--- src/rtl/quad_decoder.sv ---
// Quadrature decoder front end: channel sync, glitch filter, Gray decode,
// and a loadable wrapping position register with sticky illegal-step flag.
module quad_decoder #(
   parameter int counter_size  = 32,
   parameter int filter_cycles = 4
) (
   input  logic                    clk,
   input  logic                    res_n,
   input  logic                    enable,
   input  logic                    a_in,
   input  logic                    b_in,
   input  logic                    load,
   input  logic [counter_size-1:0] pos_in,
   input  logic                    err_clr,
   output logic                    step,
   output logic                    dir,
   output logic [counter_size-1:0] pos_out,
   output logic                    overflow,
   output logic                    err
);

   localparam logic [7:0] FLIM = 8'(filter_cycles - 1);
   localparam logic [8:0] ILIM = 9'(filter_cycles + 1);

   typedef enum logic {
      ST_INIT,
      ST_RUN
   } state_t;

   state_t                  r_state;
   logic [8:0]              r_icnt;
   logic [1:0]              r_s1;
   logic [1:0]              r_s2;
   logic [1:0]              r_prev;
   logic [1:0]              w_filt;
   logic                    w_run;
   logic                    w_up;
   logic                    w_dn;
   logic                    w_ill;
   logic                    r_step;
   logic                    r_dir;
   logic                    r_ovf;
   logic                    r_err;
   logic [counter_size-1:0] r_pos;

   assign w_run = (r_state == ST_RUN);

   // Two-flop synchroniser; bit 1 carries A, bit 0 carries B
   always_ff @(posedge clk) begin
      if (!res_n) begin
         r_s1 <= 2'b00;
         r_s2 <= 2'b00;
      end else begin
         r_s1 <= {a_in, b_in};
         r_s2 <= r_s1;
      end
   end

   // Settling window after reset before decoding starts
   always_ff @(posedge clk) begin
      if (!res_n) begin
         r_state <= ST_INIT;
         r_icnt  <= '0;
      end else if (r_state == ST_INIT) begin
         if (r_icnt == ILIM) begin
            r_state <= ST_RUN;
            r_icnt  <= '0;
         end else begin
            r_icnt <= r_icnt + 1'b1;
         end
      end
   end

   for (genvar g = 0; g < 2; g++) begin : g_filt
      logic       r_f;
      logic [7:0] r_cnt;

      // Accept a level only after it has differed for filter_cycles edges
      always_ff @(posedge clk) begin
         if (!res_n) begin
            r_f   <= 1'b0;
            r_cnt <= '0;
         end else if (!w_run) begin
            r_f   <= r_s2[g];
            r_cnt <= '0;
         end else if (r_s2[g] == r_f) begin
            r_cnt <= '0;
         end else if (r_cnt == FLIM) begin
            r_f   <= r_s2[g];
            r_cnt <= '0;
         end else begin
            r_cnt <= r_cnt + 1'b1;
         end
      end

      assign w_filt[g] = r_f;
   end

   // Classify previous vs current filtered code {a,b}
   always_comb begin
      w_up  = 1'b0;
      w_dn  = 1'b0;
      w_ill = 1'b0;
      unique case ({r_prev, w_filt})
         4'b0001, 4'b0111, 4'b1110, 4'b1000: w_up  = w_run;
         4'b0010, 4'b1011, 4'b1101, 4'b0100: w_dn  = w_run;
         4'b0011, 4'b1100, 4'b0110, 4'b1001: w_ill = w_run;
         default: ;
      endcase
   end

   // Previous code follows the synced level during INIT so RUN starts clean
   always_ff @(posedge clk) begin
      if (!res_n) begin
         r_prev <= 2'b00;
      end else if (!w_run) begin
         r_prev <= r_s2;
      end else begin
         r_prev <= w_filt;
      end
   end

   // Position, step and overflow; load beats a coincident step
   always_ff @(posedge clk) begin
      if (!res_n) begin
         r_pos  <= '0;
         r_step <= 1'b0;
         r_dir  <= 1'b0;
         r_ovf  <= 1'b0;
      end else begin
         r_step <= 1'b0;
         r_ovf  <= 1'b0;
         if (load) begin
            r_pos <= pos_in;
         end else if (enable && w_up) begin
            r_pos  <= r_pos + 1'b1;
            r_step <= 1'b1;
            r_dir  <= 1'b1;
            r_ovf  <= &r_pos;
         end else if (enable && w_dn) begin
            r_pos  <= r_pos - 1'b1;
            r_step <= 1'b1;
            r_dir  <= 1'b0;
            r_ovf  <= ~|r_pos;
         end
      end
   end

   // Sticky error; a fresh illegal step wins over a clear
   always_ff @(posedge clk) begin
      if (!res_n) begin
         r_err <= 1'b0;
      end else if (w_ill) begin
         r_err <= 1'b1;
      end else if (err_clr) begin
         r_err <= 1'b0;
      end
   end

   assign step     = r_step;
   assign dir      = r_dir;
   assign pos_out  = r_pos;
   assign overflow = r_ovf;
   assign err      = r_err;

endmodule

--- config.mk ---
export PLATFORM = ihp-sg13g2
export DESIGN_NAME = quad_decoder
export DESIGN_NICKNAME = d
export VERILOG_FILES = /design/src/rtl/quad_decoder.sv
export SDC_FILE = /design/constraint.sdc
export NUM_CORES = 1
export LEC_CHECK = 0
export ABC_CLOCK_PERIOD_IN_PS = 1900
export BUFFER_PORTS_ARGS = -buffer_cell sg13g2_buf_2
export CAP_MARGIN = 0
export CORE_UTILIZATION = 59
export DETAILED_ROUTE_END_ITERATION = 10
export PLACE_DENSITY = 0.79
export SYNTH_ARGS = -nofsm -noshare
export SYNTH_HDL_FRONTEND = slang
export SYNTH_SLANG_ARGS = --single-unit
--- constraint.sdc ---
create_clock -name clk -period 1.9 [get_ports clk]
set_clock_uncertainty 0.1 [all_clocks]
set_input_delay 0.095 -clock clk [delete_from_list [all_inputs] [get_ports clk]]
set_output_delay 0.095 -clock clk [all_outputs]
set_load 0.02 [all_outputs]
==> impl_metrics.csv, run 1 <==
group,metric,value,unit
synthesis,seq_area_frac_synth,38.9,%
synthesis,ys_ff_latch,70,
setup_path,cp-end-kind,"flop",
drt,drtPass1Iterations,5,
grt,grt_usage,10.8,%
die,initial_core_util,61.7,%
clock_network,cts-root-buf,"buf_4",
synthesis,synth.distinct_cells,34,
setup_path,crit_arrival,1950,ps
grt,grt_pass1_wl,31.2,mm
placement,dpl.hpwl,14.9,mm
placement,dp_cells,758,
setup_path,critPathLaunch,"pos_out[4]",
sta,drv_fanout,1,
sta,period_minus_slack,1830,ps
synthesis,syn-cell-area,8820,um2
setup_path,critPathRequiredTime,2020,ps
setup_path,startpoint_type,"flop",
pwr,ir_worst_vdd,5.22,mV
pwr,clockPowerShare,30.4,%
die,chipHeight,157,um
synthesis,synth_warnings,1,
setup_path,reg2reg_to,"pos_out[27]",
synthesis,synth_area_per_cell,14.5,um2
min_path,hold_path_class,"in -> reg",
drt,drt-total-wl,19.7,mm
finish,area_growth,25.8,%
clock_network,cts_max_level,4,
drt,drcViolationCount,0,
clock_network,cts_buffers,17,
finish,fin_nets,863,
setup_path,timing.rr.start,"pos_out[4]",
sta,setup_viol,0,
grt,grt_pass1_vias,4776,
outcome,violations,"fanout limit",
clock_network,insertion_delay,340,ps
setup_path,worstRegToRegCells,8,
outcome,status,"finished with violations",
drt,antenna_left,0,
grt,antenna_found_initial,0,
sta,max_freq,546,MHz
clock_network,clockBufferDepth,2,
sta,period_share,96.4,%
grt,grt_overflow,0,
sta,final-max-slew-violation-count,0,
pwr,p_switching,0.000711,W
synthesis,syn_inst,608,
job,max_cap_violations,0,
die,io_pins,75,
synthesis,yosysTopAreaCell,"dfrbpq_1",
finish,drive_gt1_share,13.1,%
synthesis,synth_top_area_share,38.9,%
pwr,internal_power,0.00289,W
drt,viasPerCell,6.02,
setup_path,endpoint,"pos_out[27]",
finish,antenna_cells,0,
sta,finalHoldViolations,0,
die,n_tap_cell,0,
placement,numPortBuffers,74,
setup_path,crit_type,"reg -> reg",
synthesis,ys.flop_type,"dfrbpq_1",
pwr,powerDensity,325,nW/um2
die,coreArea,14300,um2
clock_network,tritoncts,"built",
pwr,p_sw_share,19.7,%
synthesis,yosys-top-cells-count,"dfrbpq_1, nand2_1, nand3_1",
setup_path,worstPathMaxFanout,8,
grt,grt_max_degree,17,
die,die_w,157,um
placement,gp_congestion,0.521,
sta,worstMarginPinSlew,410,ps
clock_network,clk_pin_slew,30,ps
pwr,fin_total_pwr,0.00360,W
synthesis,synth_top_cells_by_area,"dfrbpq_1, nand3_1, nand2_1",
placement,dpl-instance-area,9940,um2
clock_network,cts.sinks,70,
synthesis,synth_most_common_cell,"dfrbpq_1",
setup_path,reg2reg_slack,70,ps
die,die-area,24700,um2
drt,via_count,5007,
drt,wl_per_cell,23.6,um
drt,drtIter0Drc,500,
die,fp-row-count,31,
sta,max_slew_margin,83.7,%
pwr,power_frac_seq,58.1,%
pwr,combPwrFrac,11.6,%
finish,final_cells,832,
pwr,p_leak,264,nW
finish,postLayoutCellArea,11100,um2
## metal layers
layer / up-vias / routed length [um] / track usage (%)
Metal1: 2541 / - / -
Metal2: 2203 / 10500 / 29.1
Metal3: 261 / 7910 / 15.7
Metal4: 2 / 1260 / 0.0735
Metal5: - / 8 / 0
## sequential cells by signal, summed over array words and instances, names as in the netlist
register and flops:
err 1, g_filt.r_cnt 16, step 1, r_icnt 9, r_state 1, r_prev 2, overflow 1, r_s1 2
dir 1, g_filt.r_f 2, r_s2 2, pos_out 32
## how the worst min path moves through the flow
| stage | endpoint | start | cells past startpoint | slack (ps) |
|---|---|---|---|---|
| after detailed placement | r_s1[1] | a_in | 2 | 150 |
| after CTS | dir | load | 4 | 40 |
| after floorplan | r_s1[0] | b_in | 1 | 90 |
| final | dir | load | 4 | 50 |
| after global routing | pos_out[27] | load | 4 | 40 |
| after global placement | r_s2[1] | r_s1[1] | 1 | 150 |
## through the flow
stage	hold slack, ps	utilization [%]	setup WS (ps)	TNS [ps]
finish	50.4	77.6	68.0	0
global route	41.3	77.6	-8.56	-8.56
CTS	36.1	76.9	5.42	0
detailed placement	151	69.6	-5.32	-5.32
global placement	150	69.6	122	0
floorplan	86.3	-	209	0
## power groups by stage
stage / registers (W) / logic [W] / clock network (W)
after floorplan: 0.00211 / 0.000241 / 0
after global placement: 0.00211 / 0.000344 / 0
after detailed placement: 0.00211 / 0.000352 / 0
after CTS: 0.00209 / 0.000400 / 0.00111
after global routing: 0.00210 / 0.000456 / 0.00118
final: 0.00209 / 0.000417 / 0.00109
## critical path, cell delays in order (launching register included)
cell      delay (ps)
dfrbpq_1         180
buf_1            140
nor4_2           240
nand4_1          140
o21ai_1          220
a221oi_1         240
o21ai_1          220
mux2_1           210
nand2_1           30
## area by class of cell
cell class	instances	area, um2
multi-input combinational	463	4780
sequential	70	3430
fill	635	3190
timing repair buffer	189	1860
tie	70	508
clock buffer	17	392
inverter	13	70.8
clock inverter	10	54.4
## cells in the final DEF (no fill, tap or decap), types with 22 or more instances in the layout
cell type / n
and2_1: 33
buf_1: 69
buf_2: 82
dfrbpq_1: 70
dlygate4sd3_1: 37
inv_1: 23
nand2_1: 53
nand3_1: 51
nand4_1: 27
nor2_1: 47
o21ai_1: 41
tiehi: 70
xnor2_1: 25
xor2_1: 22
## cell families (layout without fill, tap and decap cells)
logic type | after synthesis | after routing | share of synthesized area, %
simple gates | 322 | 322 | 34.4
flops | 70 | 70 | 38.9
mux | 14 | 14 | 2.88
xor+xnor | 47 | 47 | 7.74
compound gates | 80 | 80 | 8.89
buf+inv | 74 | 229 | 7.10
other cells | 1 | 70 | 0.0823
## what timing repair did
action | in CTS | in global routing
endpoints found under the setup margin | 0 | 10
endpoints found under the hold margin | 40 | 0
setup buffers | 0 | 10
hold buffers | 37 | 0
gates resized for setup | 0 | 5
No activity file was read; power rests on OpenSTA's default activity.
==> run 2: changes to the inputs <==
--- a/config.mk
+++ b/config.mk
@@ -7,10 +7,11 @@
 export LEC_CHECK = 0
 export ABC_CLOCK_PERIOD_IN_PS = 1900
 export BUFFER_PORTS_ARGS = -buffer_cell sg13g2_buf_2
-export CAP_MARGIN = 0
-export CORE_UTILIZATION = 59
+export CAP_MARGIN = 40
+export CORE_UTILIZATION = 60
+export CTS_BUF_LIST = sg13g2_buf_2
 export DETAILED_ROUTE_END_ITERATION = 10
-export PLACE_DENSITY = 0.79
+export PLACE_DENSITY = 0.8
 export SYNTH_ARGS = -nofsm -noshare
 export SYNTH_HDL_FRONTEND = slang
 export SYNTH_SLANG_ARGS = --single-unit
==> constraint.sdc (replaced) <==
create_clock -name clk -period 1.9 [get_ports clk]
set_clock_uncertainty 0.1 [all_clocks]
set_input_delay 0.095 -clock clk [delete_from_list [all_inputs] [get_ports clk]]
set_output_delay 0.095 -clock clk [all_outputs]
set_load 0.01 [all_outputs]
==> impl_metrics.csv, run 2 (same netlist as run 1, synthesis figures left out) <==
group,metric,value,unit
die,io_pins,75,
grt,grt_pass1_vias,5007,
drt,via_count,5106,
clock_network,cts_max_level,4,
clock_network,tritoncts,"built",
placement,gp_congestion,0.539,
setup_path,endpoint,"pos_out[27]",
setup_path,startpoint_type,"flop",
outcome,status,"finished with violations",
die,chipHeight,156,um
drt,wl_metal3,8.12,mm
die,die_w,156,um
grt,grt_max_degree,17,
drt,wl_metal2,10.2,mm
job,max_cap_violations,0,
min_path,hold_path_class,"reg -> reg",
drt,viasPerCell,6.07,
grt,grt_usage,11.2,%
min_path,whs_path_depth,1,
clock_network,cts_buffers,17,
finish,fin_nets,872,
drt,wl_per_cell,23.4,um
setup_path,reg2reg_to,"pos_out[27]",
setup_path,worstRegToRegCells,10,
drt,metal4_length,1.32,mm
pwr,powerDensity,278,nW/um2
placement,dpl.hpwl,15.0,mm
finish,area_growth,24.1,%
grt,antenna_found_initial,0,
placement,dp_worst_setup_slack,36.6,ps
finish,final_common_cell,"buf_2",
grt,grt_pass1_wl,31.6,mm
setup_path,worstPathMaxFanout,7,
sta,final-max-slew-violation-count,0,
clock_network,cts.sinks,70,
die,n_tap_cell,0,
sta,worstMarginPinSlew,408,ps
die,die-area,24400,um2
setup_path,crit_arrival,1880,ps
clock_network,clockBufferDepth,2,
outcome,violations,"fanout limit",
sta,drv_fanout,1,
clock_network,cts-root-buf,"buf_2",
sta,period_minus_slack,1780,ps
pwr,p_leak,262,nW
die,coreArea,14200,um2
clock_network,insertion_delay,330,ps
die,fp-row-count,31,
finish,drive_gt1_share,13.0,%
die,initial_core_util,62.2,%
setup_path,reg2reg_slack,120,ps
drt,drt-total-wl,19.7,mm
sta,setup_viol,0,
drt,antenna_left,0,
pwr,fin_total_pwr,0.00304,W
finish,largest_register_ffs,32,
finish,layout_common_cells,"buf_2, buf_1, dfrbpq_1, tiehi, nand2_1",
setup_path,critPathRequiredTime,2010,ps
placement,dpl-instance-area,9930,um2
sta,max_freq,563,MHz
sta,rsz0062_at_grt,"yes",
setup_path,critPathLaunch,"r_prev[0]",
sta,finalHoldViolations,0,
setup_path,cp-end-kind,"flop",
setup_path,timing.rr.start,"r_prev[0]",
setup_path,crit_type,"reg -> reg",
sta,max_slew_margin,83.7,%
finish,antenna_cells,0,
grt,grt_overflow,0,
placement,numPortBuffers,74,
clock_network,clk_pin_slew,70,ps
sta,timing.final.ws_setup,122,ps
drt,drtIter0Drc,410,
pwr,ir_worst_vdd,5.65,mV
drt,drcViolationCount,0,
drt,drtPass1Iterations,4,
sta,period_share,93.6,%
finish,postLayoutCellArea,10900,um2
[run 2: changes by cell type in the layout (fill, tap and decap cells not counted), sizes merged]
cell,before,now
dlygate4sd3,37,39
buf,169,176
[run 2: layout make-up]
class	count	area, um2
multi-input cells	463	4770
flip-flops and latches	70	3430
fillers	640	3230
repair buffers	198	1960
tie cells	70	508
clock buffers	17	154
inverters	13	70.8
clock inverters	10	54.4
[run 2: worst max-delay path: stages (launching register included)]
cell and delay (ps):
dfrbpq_1 210, xor2_1 140, buf_1 110, nor3_2 140, buf_2 180, buf_1 160
nor2_1 120, or4_1 180, o21ai_1 110, mux2_1 180, nand2_1 40
[run 2: how the worst min path moves through the flow]
stage / from / to / slack (ps)
floorplan: b_in / r_s1[0] / 90
global placement: b_in / r_s1[0] / 150
detailed placement: a_in / r_s1[1] / 150
CTS: b_in / r_s1[0] / 170
global route: a_in / r_s1[1] / 140
finish: r_s1[0] / r_s2[0] / 170
[run 2: what timing repair did]
action	CTS	global route
setup endpoints to repair	1	15
pin swaps	1	9
setup buffers	1	16
endpoints found under the hold margin	50	0
gates resized for setup	0	6
hold buffers	39	0
[run 2: power by group]
part           internal, W  total [W]  switching (W)
Sequential         0.00203    0.00207      0.0000410
Combinational     0.000197   0.000415       0.000218
Clock             0.000190   0.000557       0.000367
Total              0.00242    0.00304       0.000627
[run 2: per-stage QoR]
stage                     std cells  setup TNS (ps)  util [%]  hold WS [ps]
after CTS                       825               0      76.1           165
after global routing            841           -35.9      77.2           143
after floorplan                 677               0         -          86.3
after global placement          758               0      70.1           150
final                           841               0      77.2           170
after detailed placement        758               0      70.1           153
[run 2: metal layers]
| metal | part of all wire (%) | global-route usage (%) |
|---|---|---|
| Metal2 | 52 | 29.2 |
| Metal3 | 41 | 16.3 |
| Metal4 | 6.7 | 0.728 |
| Metal5 | 0.10 | 0 |
==> run 3: changes to the inputs <==
--- a/config.mk
+++ b/config.mk
@@ -8,10 +8,10 @@
 export ABC_CLOCK_PERIOD_IN_PS = 1900
 export BUFFER_PORTS_ARGS = -buffer_cell sg13g2_buf_2
 export CAP_MARGIN = 40
-export CORE_UTILIZATION = 60
+export CORE_UTILIZATION = 50
 export CTS_BUF_LIST = sg13g2_buf_2
 export DETAILED_ROUTE_END_ITERATION = 10
-export PLACE_DENSITY = 0.8
+export PLACE_DENSITY = 0.68
 export SYNTH_ARGS = -nofsm -noshare
 export SYNTH_HDL_FRONTEND = slang
 export SYNTH_SLANG_ARGS = --single-unit
==> impl_metrics.csv, run 3 (same netlist as run 1, synthesis figures left out) <==
group,metric,value,unit
drt,wl_metal2,10.1,mm
pwr,p_switching,0.000615,W
drt,drt-total-wl,19.2,mm
clock_network,cts-root-buf,"buf_2",
setup_path,crit_type,"reg -> reg",
sta,drv_fanout,1,
drt,drcViolationCount,0,
placement,gp_congestion,0.501,
setup_path,cp-end-kind,"flop",
setup_path,crit_arrival,1910,ps
placement,dp_cells,763,
sta,final-max-slew-violation-count,0,
setup_path,startpoint_type,"flop",
die,n_tap_cell,0,
sta,max_freq,553,MHz
clock_network,insertion_delay,340,ps
setup_path,worstRegToRegCells,11,
finish,final_common_cell,"buf_2",
sta,whs,167,ps
grt,grt_use_metal2,24.2,%
die,die_w,168,um
die,fp-row-count,34,
placement,numPortBuffers,74,
placement,dpl.hpwl,14.9,mm
outcome,violations,"fanout limit",
pwr,p_sw_share,20.3,%
grt,metal4_usage,0.372,%
sta,worstMarginPinSlew,426,ps
min_path,hold_path_class,"reg -> reg",
clock_network,cts_max_level,4,
clock_network,cts_buffers,17,
finish,largest_register_ffs,32,
finish,area_growth,23.7,%
pwr,ir_worst_vdd,2.99,mV
sta,finalHoldViolations,0,
grt,use_metal3,13.8,%
drt,viasPerCell,5.86,
finish,fin_nets,869,
pwr,internal_power,0.00242,W
finish,final_cells,838,
finish,nFillCells,908,
pwr,clockPowerShare,18.3,%
sta,period_minus_slack,1810,ps
pwr,combPwrFrac,13.3,%
drt,metal4_length,1.02,mm
finish,multi_input_area,4780,um2
finish,seq_area,3430,um2
clock_network,cts.sinks,70,
drt,via_count,4911,
die,die-area,28200,um2
grt,grt_overflow,0,
grt,antenna_found_initial,0,
grt,grt_pass1_wl,30.5,mm
drt,drtPass1Iterations,4,
drt,wl_per_cell,23.0,um
finish,layout_common_cells,"buf_2, buf_1, dfrbpq_1, tiehi, nand2_1",
grt,grt.busiest_layer,"Metal2",
grt,grt_pass1_vias,4785,
drt,drtIter0Drc,334,
sta,setup_viol,0,
drt,wl_metal3,8.08,mm
setup_path,worstPathMaxFanout,4,
finish,postLayoutCellArea,10900,um2
sta,max_slew_margin,83.0,%
job,max_cap_violations,0,
grt,grt_max_degree,17,
finish,antenna_cells,0,
setup_path,critPathRequiredTime,2010,ps
clock_network,tritoncts,"built",
pwr,powerDensity,278,nW/um2
pwr,p_leak,432,nW
clock_network,clockBufferDepth,2,
min_path,whs_path_depth,1,
drt,antenna_left,0,
finish,drive_gt1_share,13.1,%
placement,dpl-instance-area,9980,um2
die,chipHeight,168,um
die,initial_core_util,51.8,%
outcome,status,"finished with violations",
clock_network,clk_pin_slew,70,ps
grt,grt_usage,9.30,%
die,io_pins,75,
sta,period_share,95.2,%
pwr,power_frac_seq,68.5,%
die,coreArea,17000,um2
## run 3: area by class of cell
class	instances	area share, %
clock buffers	17	1.41
flip-flops and latches	70	31.4
multi-input cells	463	43.9
tie cells	70	4.66
clock inverters	10	0.499
inverters	13	0.649
repair buffers	195	17.5
## run 3: power groups by stage
stage / sequential [W] / clock [W] / combinational (W)
3_3_place_gp: 0.00211 / 0 / 0.000338
6_report: 0.00207 / 0.000554 / 0.000402
2_1_floorplan: 0.00209 / 0 / 0.000241
5_1_grt: 0.00207 / 0.000644 / 0.000447
4_1_cts: 0.00207 / 0.000576 / 0.000390
3_5_place_dp: 0.00211 / 0 / 0.000343
## run 3: worst paths after layout
check,from,to,slack (ps)
setup / recovery,r_prev[1],pos_out[24],90
hold / removal,r_s1[0],r_s2[0],170
setup reg to reg,r_prev[1],pos_out[24],90
hold reg to reg,r_s1[0],r_s2[0],170
## run 3: metrics by stage
| step | setup WS [ps] | TNS (ps) | total power (W) | utilization [%] |
|---|---|---|---|---|
| 2_1_floorplan | 255 | 0 | 0.00234 | - |
| 3_3_place_gp | 157 | 0 | 0.00245 | 58.6 |
| 3_5_place_dp | 82.8 | 0 | 0.00245 | 58.6 |
| 4_1_cts | 40.3 | 0 | 0.00304 | 63.4 |
| 5_1_grt | -18.7 | -50.1 | 0.00316 | 64.1 |
| 6_report | 90.5 | 0 | 0.00303 | 64.1 |
## run 3: critical path: stages (launching register included)
cell and delay (ps):
dfrbpq_1 210, xnor2_1 140, buf_1 120, nor3_2 150, buf_2 130, buf_1 90
nand2_1 60, a221oi_1 140, buf_2 140, mux2_1 180, nor4_1 120, nand3b_1 100
## run 3: layer usage
metal | part of all wire (%) | vias to the layer above
Metal1 | - | 2558
Metal4 | 5.3 | 2
Metal3 | 42 | 183
Metal5 | 0.036 | -
Metal2 | 53 | 2168
## run 3: what timing repair did
action                                  CTS  global route
hold buffers                             37             0
gates resized for setup                   0             5
hold endpoints to repair                 36             0
setup buffers                             0            11
endpoints found under the setup margin    0             9
